## src/rtl/keccak_sponge_ctrl.sv

```systemverilog
// Keccak sponge sequencer: walks absorb, pad, permute and squeeze for SHA3/SHAKE and
// owns the rate word index, round counter and message/output counters.
module keccak_sponge_ctrl #(
    parameter int W      = 64,
    parameter int ROUNDS = 24,
    parameter int MLEN_W = 32,
    parameter int OLEN_W = 16
) (
    input  logic              clk,
    input  logic              rst,
    input  logic              start,
    input  logic [2:0]        mode,
    input  logic [MLEN_W-1:0] msg_words,
    input  logic [OLEN_W-1:0] out_words,
    output logic              busy,
    output logic              done,
    output logic              err,
    input  logic              src_ready,
    output logic              src_read,
    input  logic              dst_ready,
    output logic              dst_write,
    output logic              state_clr,
    output logic              absorb_we,
    output logic [5:0]        word_idx,
    output logic              pad_first,
    output logic              pad_last,
    output logic              round_en,
    output logic [4:0]        round_idx,
    output logic [5:0]        out_idx,
    output logic              last_out_word
);

    typedef enum logic [2:0] {
        S_IDLE, S_CLR, S_ABSORB, S_PAD, S_PERM, S_SQUEEZE, S_DONE
    } state_t;

    state_t            state_q, state_d;
    logic [5:0]        rate_q, rate_d;
    logic [5:0]        widx_q, widx_d;
    logic [5:0]        oidx_q, oidx_d;
    logic [4:0]        round_q, round_d;
    logic [MLEN_W-1:0] msg_q, msg_d;
    logic [MLEN_W-1:0] cnt_q, cnt_d;
    logic [OLEN_W-1:0] olen_q, olen_d;
    logic [OLEN_W-1:0] emit_q, emit_d;
    logic              pad_done_q, pad_done_d;
    logic              pad_first_q, pad_first_d;
    logic              err_q, err_d;

    function automatic logic [5:0] rate_words(input logic [2:0] m);
        case (m)
            3'd0:    return 6'(1152 / W);
            3'd1:    return 6'(1088 / W);
            3'd2:    return 6'(832 / W);
            3'd3:    return 6'(576 / W);
            3'd4:    return 6'(1344 / W);
            3'd5:    return 6'(1088 / W);
            default: return 6'd0;
        endcase
    endfunction

    // SHA3 digest length rounded up to whole words
    function automatic logic [OLEN_W-1:0] sha3_words(input logic [2:0] m);
        case (m)
            3'd0:    return OLEN_W'((224 + W - 1) / W);
            3'd1:    return OLEN_W'((256 + W - 1) / W);
            3'd2:    return OLEN_W'((384 + W - 1) / W);
            default: return OLEN_W'((512 + W - 1) / W);
        endcase
    endfunction

    always_ff @(posedge clk or negedge rst) begin
        if (!rst) begin
            state_q     <= S_IDLE;
            rate_q      <= '0;
            widx_q      <= '0;
            oidx_q      <= '0;
            round_q     <= '0;
            msg_q       <= '0;
            cnt_q       <= '0;
            olen_q      <= '0;
            emit_q      <= '0;
            pad_done_q  <= 1'b0;
            pad_first_q <= 1'b0;
            err_q       <= 1'b0;
        end else begin
            state_q     <= state_d;
            rate_q      <= rate_d;
            widx_q      <= widx_d;
            oidx_q      <= oidx_d;
            round_q     <= round_d;
            msg_q       <= msg_d;
            cnt_q       <= cnt_d;
            olen_q      <= olen_d;
            emit_q      <= emit_d;
            pad_done_q  <= pad_done_d;
            pad_first_q <= pad_first_d;
            err_q       <= err_d;
        end
    end

    always_comb begin
        state_d     = state_q;
        rate_d      = rate_q;
        widx_d      = widx_q;
        oidx_d      = oidx_q;
        round_d     = round_q;
        msg_d       = msg_q;
        cnt_d       = cnt_q;
        olen_d      = olen_q;
        emit_d      = emit_q;
        pad_done_d  = pad_done_q;
        pad_first_d = pad_first_q;
        err_d       = err_q;
        case (state_q)
            S_IDLE: begin
                if (start) begin
                    rate_d      = rate_words(mode);
                    msg_d       = msg_words;
                    olen_d      = (mode >= 3'd4) ? out_words : sha3_words(mode);
                    cnt_d       = '0;
                    emit_d      = '0;
                    widx_d      = '0;
                    oidx_d      = '0;
                    round_d     = '0;
                    pad_done_d  = 1'b0;
                    pad_first_d = 1'b0;
                    err_d       = (mode > 3'd5);
                    state_d     = (mode > 3'd5) ? S_DONE : S_CLR;
                end
            end
            S_CLR: begin
                if (msg_q == '0) begin
                    state_d     = S_PAD;
                    pad_first_d = 1'b1;
                end else begin
                    state_d = S_ABSORB;
                end
            end
            S_ABSORB: begin
                if (src_ready) begin
                    cnt_d = cnt_q + MLEN_W'(1);
                    if (widx_q == rate_q - 6'd1) begin
                        widx_d  = '0;
                        state_d = S_PERM;
                    end else begin
                        widx_d = widx_q + 6'd1;
                        if (cnt_q + MLEN_W'(1) == msg_q) begin
                            state_d     = S_PAD;
                            pad_first_d = 1'b1;
                        end
                    end
                end
            end
            S_PAD: begin
                pad_first_d = 1'b0;
                if (widx_q == rate_q - 6'd1) begin
                    pad_done_d = 1'b1;
                    widx_d     = '0;
                    state_d    = S_PERM;
                end else begin
                    widx_d = widx_q + 6'd1;
                end
            end
            S_PERM: begin
                round_d = round_q + 5'd1;
                if (round_q == 5'(ROUNDS - 1)) begin
                    round_d = '0;
                    oidx_d  = '0;
                    if (!pad_done_q) begin
                        if (cnt_q < msg_q) begin
                            state_d = S_ABSORB;
                        end else begin
                            state_d     = S_PAD;
                            pad_first_d = 1'b1;
                        end
                    end else if (emit_q == olen_q) begin
                        state_d = S_DONE;
                    end else begin
                        state_d = S_SQUEEZE;
                    end
                end
            end
            S_SQUEEZE: begin
                if (dst_ready) begin
                    emit_d = emit_q + OLEN_W'(1);
                    if (emit_q + OLEN_W'(1) == olen_q) begin
                        state_d = S_DONE;
                    end else if (oidx_q == rate_q - 6'd1) begin
                        oidx_d  = '0;
                        state_d = S_PERM;
                    end else begin
                        oidx_d = oidx_q + 6'd1;
                    end
                end
            end
            S_DONE:  state_d = S_IDLE;
            default: state_d = S_IDLE;
        endcase
    end

    always_comb begin
        busy          = (state_q != S_IDLE) && (state_q != S_DONE);
        done          = (state_q == S_DONE);
        err           = err_q;
        state_clr     = (state_q == S_CLR);
        src_read      = (state_q == S_ABSORB) && src_ready;
        absorb_we     = src_read || (state_q == S_PAD);
        word_idx      = widx_q;
        pad_first     = (state_q == S_PAD) && pad_first_q;
        pad_last      = (state_q == S_PAD) && (widx_q == rate_q - 6'd1);
        round_en      = (state_q == S_PERM);
        round_idx     = round_q;
        out_idx       = oidx_q;
        dst_write     = (state_q == S_SQUEEZE) && dst_ready;
        last_out_word = dst_write && (emit_q + OLEN_W'(1) == olen_q);
    end

endmodule

```

## config.mk

```make
export PLATFORM = ihp-sg13g2
export DESIGN_NAME = keccak_sponge_ctrl
export DESIGN_NICKNAME = d
export VERILOG_FILES = /design/src/rtl/keccak_sponge_ctrl.sv
export SDC_FILE = /design/constraint.sdc
export NUM_CORES = 1
export LEC_CHECK = 0
export ABC_CLOCK_PERIOD_IN_PS = 4600
export CAP_MARGIN = 20
export CORE_MARGIN = 22
export CORE_UTILIZATION = 45
export CTS_CLUSTER_SIZE = 7
export DETAILED_ROUTE_END_ITERATION = 16
export DONT_BUFFER_PORTS = 1
export SYNTH_ARGS = -nofsm -noshare
export SYNTH_HDL_FRONTEND = slang
export SYNTH_SLANG_ARGS = --single-unit
```

## constraint.sdc

```tcl
create_clock -name clk -period 4.6 [get_ports clk]
set_clock_uncertainty 0.05 [all_clocks]
set_input_delay 0.92 -clock clk [delete_from_list [all_inputs] [get_ports clk]]
set_output_delay 0.92 -clock clk [all_outputs]
set_load 0.02 [all_outputs]
```

==> results of run 1 <==
==> metal layers <==
layer / GRT usage, % / wire length (um)
Metal3: 13.1 / 14900
Metal2: 19.4 / 16800
Metal4: 0 / 730
Metal5: 0 / 46
==> worst max-delay path, stage by stage, from the launching register on <==
cell      delay [ns]
dfrbpq_1        0.25
nand4_1         0.20
buf_1           0.19
nor3_1          0.27
mux2_1          0.24
a21oi_1         0.08
nand4_1         0.18
nor3_1          0.20
and2_1          0.20
==> state kept, by name (all words and copies together), names as in the netlist <==
register / count
pad_done_q: 1
rate_q: 5
err: 1
emit_q: 16
cnt_q: 32
out_idx: 6
round_idx: 5
pad_first_q: 1
state_q: 3
msg_q: 32
word_idx: 6
olen_q: 16
==> synthesized netlist by cell type <==
cell and n:
buf_2 15, a221oi_1 13, nand2b_1 46, nand2_1 91, a21o_1 15, nor4_2 4
nor4_1 30, buf_1 75, nand3_1 52, buf_4 6, nor2b_1 37, and2_1 24
dfrbpq_1 124, xor2_1 34, or3_1 8, nor3_1 31, nand3b_1 9, nor2_1 86
or2_1 15, and3_1 6, a22oi_1 22, a21oi_1 41, nand4_1 32, xnor2_1 45
inv_1 62, or4_1 7, and4_1 13, o21ai_1 106, nor3_2 5, mux2_1 39
buf_8 11
==> logic make-up after synthesis <==
| group | after synthesis | share of synthesized area (%) |
|---|---|---|
| AND/OR/NAND/NOR | 496 | 28.9 |
| AO/OA/AOI/OAI | 197 | 12.3 |
| buffers and inverters | 169 | 8.63 |
| flip-flops | 124 | 38.4 |
| XOR/XNOR | 79 | 7.25 |
| multiplexers | 39 | 4.47 |
==> path summary, 6_finish.rpt <==
kind | start | end | slack (ns) | cells past startpoint
worst max-delay path | emit_q[3] | last_out_word | 1.45 | 8
worst min-delay path | olen_q[4] | olen_q[4] | 0.26 | 2
worst max register to register | cnt_q[3] | state_q[0] | 2.16 | 8
worst min register to register | olen_q[4] | olen_q[4] | 0.26 | 2
max in group asynchronous | rst | emit_q[2] | 3.83 | 0
min in group asynchronous | rst | word_idx[0] | 0.61 | 0
==> final cells by class <==
cell class	instances	share of cell area, %
Sequential cell	124	36.5
Timing Repair Buffer	48	2.09
Clock inverter	4	0.131
Clock buffer	49	9.03
Multi-Input combinational cell	811	50.3
Inverter	62	2.03
==> report_power, final <==
group          switching, mW  total [mW]  internal (mW)
Sequential             0.270        2.14           1.87
Combinational          0.712        1.27          0.559
Clock                  0.418        1.45           1.03
==> per-stage QoR <==
stage          hold WS, ns  area (sq um)  worst slack, ns
5_1_grt              0.280         16700             1.26
3_3_place_gp         0.253         15100             1.89
3_5_place_dp         0.254         15100             1.83
2_1_floorplan        0.220         15800             2.24
6_report             0.258         16700             1.45
4_1_cts              0.263         16700             1.45
==> run_results.csv, run 1 <==
group,metric,value,unit
run_status,status,"finished, violations left",
run_status,violations,"fanout limit",
clocking,cts_resized,0,
timing,slew-limit-headroom,81.4,%
drt,vias,7491,
floorplan,rows,49,
placement,dp_hpwl,24400,um
timing,fin_crit_sh,68.4,%
placement,port_buffers,0,
layout,final_cell_mix,"dfrbpq_1, o21ai_1, nand2_1",
floorplan,num_tap_cells,0,
placement,dpl.cell_count,1045,
clocking,cts_root_buf,"buf_8",
floorplan,initial_utilization,45.6,%
floorplan,die_area,53600,sq um
clocking,clock_latency,0.37,ns
drt,dr.first_iter.drc_count,427,
layout,seqCellArea,6070,sq um
synth,synth_cell_types,31,
floorplan,die_y,231,um
grt,grt_usage,7.96,%
grt,grt_pass1_wl,50300,um
timing,finalSetupTns,0,ns
clocking,htree_levels,5,
synth,synthCells,1104,
drt,wl_per_cell,29.6,um
clocking,ctsHoldBuffers,0,
layout,final_common_cell,"dfrbpq_1",
setup_path,cp-start-kind,"flop",
grt,overflow,0,
setup_path,arrival,2.18,ns
layout,fin_cells,1098,
setup_path,crit_required,3.63,ns
clocking,post_cts.repair.setup_buffers,0,
synth,yosysWarnings,1,
grt,grt_pass1_vias,7486,
timing,drv_fanout,1,
floorplan,die_w,231,um
layout,drive_gt1_share,5.28,%
synth,syn_area,15800,sq um
setup_path,criticalPathCategory,"flop to output pin",
layout,fillCellCount,2070,
timing,rsz0062_at_grt,"no",
min_path,hold_path_class,"flop to flop",
timing,worstMarginPinSlew,0.467,ns
drt,antenna_left,0,
layout,utilization,48.1,%
pwr,p_per_area,292,nW/um^2
pwr,p_leak,1200,nW
timing,setup_violations,0,
synth,synthTopCellsByArea,"dfrbpq_1, o21ai_1, mux2_1",
clocking,numCtsBuffers,49,
clocking,cts_sinks,124,
synth,synth_fp_nets,1160,
clocking,cts.reportedPaths.clkPinSlew,0.02,ns
synth,synth_top_area_cell,"dfrbpq_1",
synth,synth-seq-cells,124,
grt,grt_max_degree,125,
timing,clock.fmax,0.318,GHz
layout,multi_input_area,8380,sq um
placement,gp_congestion,0.525,
layout,antenna_cells,0,
synth,synth.avg_cell_area,14.3,sq um
grt,antenna_found_initial,0,
synth,synth_top_area_share,38.4,%
layout,area_delta_synth_final,5.36,%
pwr,peakVddDrop,3350,uV
layout,final_nets,1152,
clocking,clk_path_buf_depth,3,
timing,final.min_clock_period,3.15,ns
synth,synth.yosys.seq_area_share,38.4,%
floorplan,coreArea,34700,sq um
flow_run,max_cap_violations,0,
drt,wl,32500,um
timing,finalHoldViolations,0,
drt,via_per_inst,6.82,
drt,drt-pass1-iter-count,4,
timing,drv_slew,0,
setup_path,cp_max_fo,8,
clocking,cts_tree,"done",
pwr,p_total,4.86,mW
floorplan,ioPinCount,84,
drt,drc,0,
setup_path,cp-end-kind,"output pin",
Note: power is estimated with default switching activity, not from simulation.
==> inputs of run 2 (changes only) <==
ABC_CLOCK_PERIOD_IN_PS = 3000   (was 4600)
clock period = 3 ns   (was 4.6 ns; I/O delays follow)
==> run_results.csv, run 2 (synthesis results as in run 1) <==
group,metric,value,unit
layout,largest_registers,"cnt_q: 32 flops, msg_q: 32 flops",
clocking,cts.reportedPaths.clkPinSlew,0.03,ns
placement,port_buffers,0,
clocking,clk_path_buf_depth,3,
setup_path,crit_required,2.35,ns
layout,utilization,48.1,%
floorplan,num_tap_cells,0,
timing,worstMarginPinSlew,0.473,ns
drt,metal4WireLength,882,um
timing,rsz0062_at_grt,"no",
pwr,p_per_area,448,nW/um^2
timing,finalHoldViolations,0,
clocking,post_cts.repair.setup_buffers,0,
timing,slew-limit-headroom,81.1,%
pwr,p_leak,1210,nW
setup_path,cp-end-kind,"output pin",
drt,wl_metal3,14500,um
setup_path,cp_max_fo,8,
timing,final.min_clock_period,2.83,ns
pwr,peakVddDrop,9860,uV
drt,vias,7538,
clocking,cts_tree,"done",
floorplan,die_y,231,um
run_status,status,"finished, violations left",
drt,antenna_left,0,
timing,fin_crit_sh,94.4,%
layout,fin_cells,1101,
layout,antenna_cells,0,
timing,drv_slew,0,
setup_path,cp-start-kind,"flop",
layout,fillCellCount,2026,
placement,dpl.cell_count,1048,
setup_path,criticalPathCategory,"flop to output pin",
grt,grt_pass1_wl,49600,um
layout,final_cell_mix,"dfrbpq_1, o21ai_1, nand2_1",
layout,final_common_cell,"dfrbpq_1",
drt,wl_metal2,16600,um
clocking,ctsHoldBuffers,0,
flow_run,max_cap_violations,0,
grt,grt_usage,7.88,%
grt,grt_pass1_vias,7427,
floorplan,coreArea,34700,sq um
grt,antenna_found_initial,0,
clocking,numCtsBuffers,49,
clocking,cts_resized,0,
drt,wl,32000,um
setup_path,arrival,2.18,ns
drt,drt-pass1-iter-count,4,
clocking,cts_sinks,124,
floorplan,initial_utilization,45.6,%
drt,dr.first_iter.drc_count,416,
clocking,clock_latency,0.37,ns
drt,via_per_inst,6.85,
layout,area_delta_synth_final,5.49,%
floorplan,rows,49,
placement,gp_congestion,0.523,
drt,wl_per_cell,29.1,um
layout,final_nets,1155,
grt,grt_max_degree,125,
timing,finalSetupTns,0,ns
run_status,violations,"fanout limit",
timing,setup_violations,0,
timing,clock.fmax,0.353,GHz
drt,drc,0,
floorplan,die_w,231,um
min_path,hold_path_class,"flop to flop",
clocking,htree_levels,5,
layout,drive_gt1_share,5.27,%
placement,dp_hpwl,24200,um
floorplan,ioPinCount,84,
floorplan,die_area,53600,sq um
grt,overflow,0,
clocking,cts_root_buf,"buf_8",
timing,drv_fanout,1,
## run 2: final timing paths
kind,from,end,slack (ns),cells after the start
min in group asynchronous,rst,word_idx[0],0.30,0
max reg2reg,cnt_q[3],state_q[0],0.74,8
max in group asynchronous,rst,cnt_q[8],2.51,0
max,emit_q[4],last_out_word,0.17,7
min reg2reg,olen_q[3],olen_q[3],0.26,2
min,olen_q[3],olen_q[3],0.26,2
## run 2: routing by layer
layer | part of all wire (%) | global-route usage [%]
Metal2 | 52 | 19.4
Metal3 | 45 | 12.7
Metal4 | 2.8 | 0.0650
Metal5 | 0 | 0
## run 2: metrics by stage
step           worst slack [ns]  instance area, sq um  hold slack [ns]  total power, mW
2_1_floorplan             0.963                 15800            0.220             4.76
3_3_place_gp              0.647                 15200            0.252             5.21
3_5_place_dp              0.564                 15200            0.257             5.24
4_1_cts                   0.165                 16700            0.249             7.48
5_1_grt                  0.0130                 16700            0.243             7.84
6_report                  0.169                 16700            0.258             7.47
## run 2: cell type report
type | instances | area [sq um] | area share, %
clock buffer | 49 | 1500 | 9.01
clock inverter | 4 | 21.8 | 0.130
inverter | 62 | 337 | 2.02
multi-input combinational | 811 | 8380 | 50.2
sequential | 124 | 6070 | 36.4
timing repair buffer | 51 | 370 | 2.22
## run 2: critical path, cell delays in order (launching register included)
cell and delay (ns):
dfrbpq_1 0.26, nand4_1 0.28, nor3_1 0.32, mux2_1 0.25, a21oi_1 0.08, nand4_1 0.17
nor3_1 0.25, and2_1 0.21
## run 2: report_power, final
part / internal [mW] / switching (mW)
Sequential: 2.87 / 0.417
Clock: 1.58 / 0.642
Combinational: 0.861 / 1.10
==> inputs of run 3 (changes only) <==
ABC_AREA = 1   (was unset)
CELL_PAD_IN_SITES_DETAIL_PLACEMENT = 1   (was unset)
CELL_PAD_IN_SITES_GLOBAL_PLACEMENT = 2   (was unset)
CORE_UTILIZATION = 40   (was 45)
MAX_ROUTING_LAYER = Metal4   (was unset)
PLACE_DENSITY_LB_ADDON = 0.1   (was unset)
==> run_results.csv, run 3 <==
group,metric,value,unit
synth,synth_cell_types,30,
synth,synth-seq-cells,124,
drt,antenna_left,0,
floorplan,num_tap_cells,0,
floorplan,ioPinCount,84,
synth,synth_flop_cell,"dfrbpq_1",
synth,synth_fp_nets,1123,
layout,largest_registers,"cnt_q: 32 flops, msg_q: 32 flops",
setup_path,cp-start-kind,"flop",
run_status,status,"finished, violations left",
layout,fin_cells,1163,
grt,grt_usage,11.0,%
placement,gp_congestion,0.614,
setup_path,slowest_stage,"dfrbpq_2",
floorplan,die_area,53600,sq um
clocking,cts.reportedPaths.clkPinSlew,0.02,ns
timing,final.min_clock_period,2.88,ns
setup_path,worstPathCellList,"nand2_2 > nor2b_2 > nand2_2 > nor2b_2 > nand2_2 > nor2b_2 > nand2_2 > nor2b_2 > nand2_2 > nor2b_2 > nand2_2 > nor2_2 > inv_2 > nor2_2 > inv_2 > nor2_2 > xor2_1 > nand3_1 > nor2_1 > buf_2",
setup_path,worst-r2r-cell-count,31,
pwr,p_switching,2.25,mW
drt,wl_per_cell,27.4,um
synth,yosysWarnings,1,
layout,antenna_cells,0,
layout,area_delta_synth_final,13.2,%
floorplan,rows,49,
timing,slew-limit-headroom,80.8,%
synth,synth.yosys.seq_area_share,43.2,%
setup_path,arrival,2.23,ns
floorplan,die_y,231,um
synth,synth_top_area_share,43.2,%
floorplan,initial_utilization,40.5,%
run_status,violations,"fanout limit",
timing,worstMarginPinSlew,0.481,ns
pwr,p_seq_share,42.8,%
setup_path,cp_max_fo,3,
grt,antenna_found_initial,0,
clocking,htree_levels,5,
layout,drive_gt1_share,8.43,%
timing,clock.fmax,0.347,GHz
synth,synth.most_common_cell,"nand2_1",
drt,vias,7074,
drt,via_per_inst,6.08,
setup_path,worstSetupStartpoint,"emit_q[1]",
synth,synthTopCellsByArea,"dfrbpq_1, nand2_1, nor2_1",
pwr,p_int,5.17,mW
drt,drc,0,
synth,synthCells,1067,
pwr,netSwitchingFraction,30.3,%
clocking,cts_sinks,124,
clocking,ctsHoldBuffers,0,
placement,port_buffers,0,
floorplan,die_w,231,um
timing,drv_fanout,1,
drt,drt-pass1-iter-count,4,
pwr,peakVddDrop,5920,uV
flow_run,max_cap_violations,0,
layout,final_nets,1217,
layout,fillCellCount,2501,
layout,final_cell_mix,"nand2_1, inv_1, dfrbpq_1",
grt,overflow,0,
setup_path,endpoint,"last_out_word",
drt,wl,31800,um
drt,dr.first_iter.drc_count,216,
setup_path,criticalPathCategory,"flop to output pin",
grt,grt_max_degree,125,
setup_path,reg2reg_slack,0.24,ns
grt,grt_pass1_wl,50300,um
clocking,numCtsBuffers,49,
setup_path,r2r-start,"emit_q[1]",
clocking,clk_path_buf_depth,3,
placement,dpl.cell_count,1078,
floorplan,coreArea,34700,sq um
synth,synth.avg_cell_area,13.2,sq um
timing,setup_violations,0,
pwr,pwr-share-comb,27.0,%
layout,final_common_cell,"nand2_1",
pwr,clkPwrFrac,30.2,%
timing,drv_slew,0,
grt,grt_pass1_vias,7679,
synth,syn_area,14100,sq um
placement,dp_hpwl,24100,um
setup_path,cp-end-kind,"output pin",
timing,fin_crit_sh,96.1,%
setup_path,crit_path_max_incr_delay,0.19,ns
setup_path,crit_top_cell,"nand2_2",
pwr,p_per_area,467,nW/um^2
synth,ys_top_cells_by_count,"nand2_1, inv_1, dfrbpq_1, nor2_1, o21ai_1",
setup_path,r2r-end,"state_q[1]",
timing,finalSetupTns,0,ns
timing,finalHoldViolations,0,
clocking,clock_latency,0.37,ns
min_path,hold_path_class,"flop to flop",
clocking,cts_root_buf,"buf_8",
clocking,cts_tree,"done",
pwr,p_leak,1140,nW
setup_path,crit_required,2.35,ns
synth,synth_top_area_cell,"dfrbpq_1",
[run 3: cell count changes in the layout (fill, tap and decap cells not counted), moves of 22 or more]
cell and delta:
nand2_1 +105, inv_1 +91, nand2b_1 -37, mux2_1 -34, nor2_1 +34, nor2b_1 -26
xor2_1 -24, buf_1 +23, and2_1 -22
[run 3: worst min path at each step]
stage	startpoint	to	slack (ns)	depth (start not counted)
4_1_cts	msg_words[12]	msg_q[12]	0.25	2
2_1_floorplan	pad_first_q	pad_first_q	0.21	2
3_3_place_gp	pad_first_q	pad_first_q	0.25	2
3_5_place_dp	cnt_q[31]	cnt_q[31]	0.25	1
5_1_grt	msg_words[12]	msg_q[12]	0.25	2
6_report	pad_first_q	pad_first_q	0.25	2
[run 3: logic make-up (layout without fill, tap and decap cells)]
logic type / after synthesis / after routing / synth area share (%)
and+or+nand+nor: 528 / 528 / 31.1
buffers and inverters: 194 / 290 / 8.39
AOI/OAI and AO/OA: 163 / 163 / 11.2
DFF: 124 / 124 / 43.2
xor gates and xnor gates: 53 / 53 / 5.47
muxes: 5 / 5 / 0.646
[run 3: worst max-delay path: cells and delay by family (launching register included)]
family | cells | cell delay (ns)
xor+xnor | 1 | 0.15
buf+inv | 3 | 0.22
simple gates | 16 | 1.28
flops | 1 | 0.19
[run 3: power by group through the flow]
stage / clock [mW] / sequential [mW] / combinational (mW)
after global routing: 2.36 / 3.24 / 2.29
final: 2.24 / 3.18 / 2.00
after CTS: 2.27 / 3.19 / 2.01
after floorplan: 0 / 3.07 / 1.50
after detailed placement: 0 / 3.20 / 1.98
after global placement: 0 / 3.21 / 1.96
[run 3: final cells by class]
type,count,area [sq um],share of cell area (%)
sequential,124,6080,38.2
clock inverter,4,21.8,0.137
inverter,156,855,5.37
clock buffer,49,1500,9.46
timing repair buffer,81,606,3.81
multi-input combinational,749,6840,43.0
[run 3: metrics by stage]
step | instance area (sq um) | hold WS (ns) | total power, mW | setup slack (ns) | utilization (%)
floorplan | 14100 | 0.213 | 4.57 | 0.312 | -
global placement | 14100 | 0.245 | 5.17 | 0.188 | 40.6
detailed placement | 14100 | 0.249 | 5.19 | 0.0443 | 40.6
CTS | 15700 | 0.249 | 7.47 | 0.0183 | 45.3
global route | 15900 | 0.246 | 7.90 | -0.0602 | 45.9
finish | 15900 | 0.247 | 7.42 | 0.116 | 45.9
[run 3: repair_timing]
item | CTS | global route
pin swaps | 0 | 7
gates resized for setup | 8 | 8
endpoints found under the setup margin | 1 | 5
setup buffers | 11 | 22
[run 3: layer usage]
metal,routed length [um],GRT usage [%],share of wire (%),vias up
Metal1,-,-,-,3766
Metal4,274,0,0.86,0
Metal5,0,-,0,-
Metal3,14900,13.5,47,41
Metal2,16700,18.9,52,3267
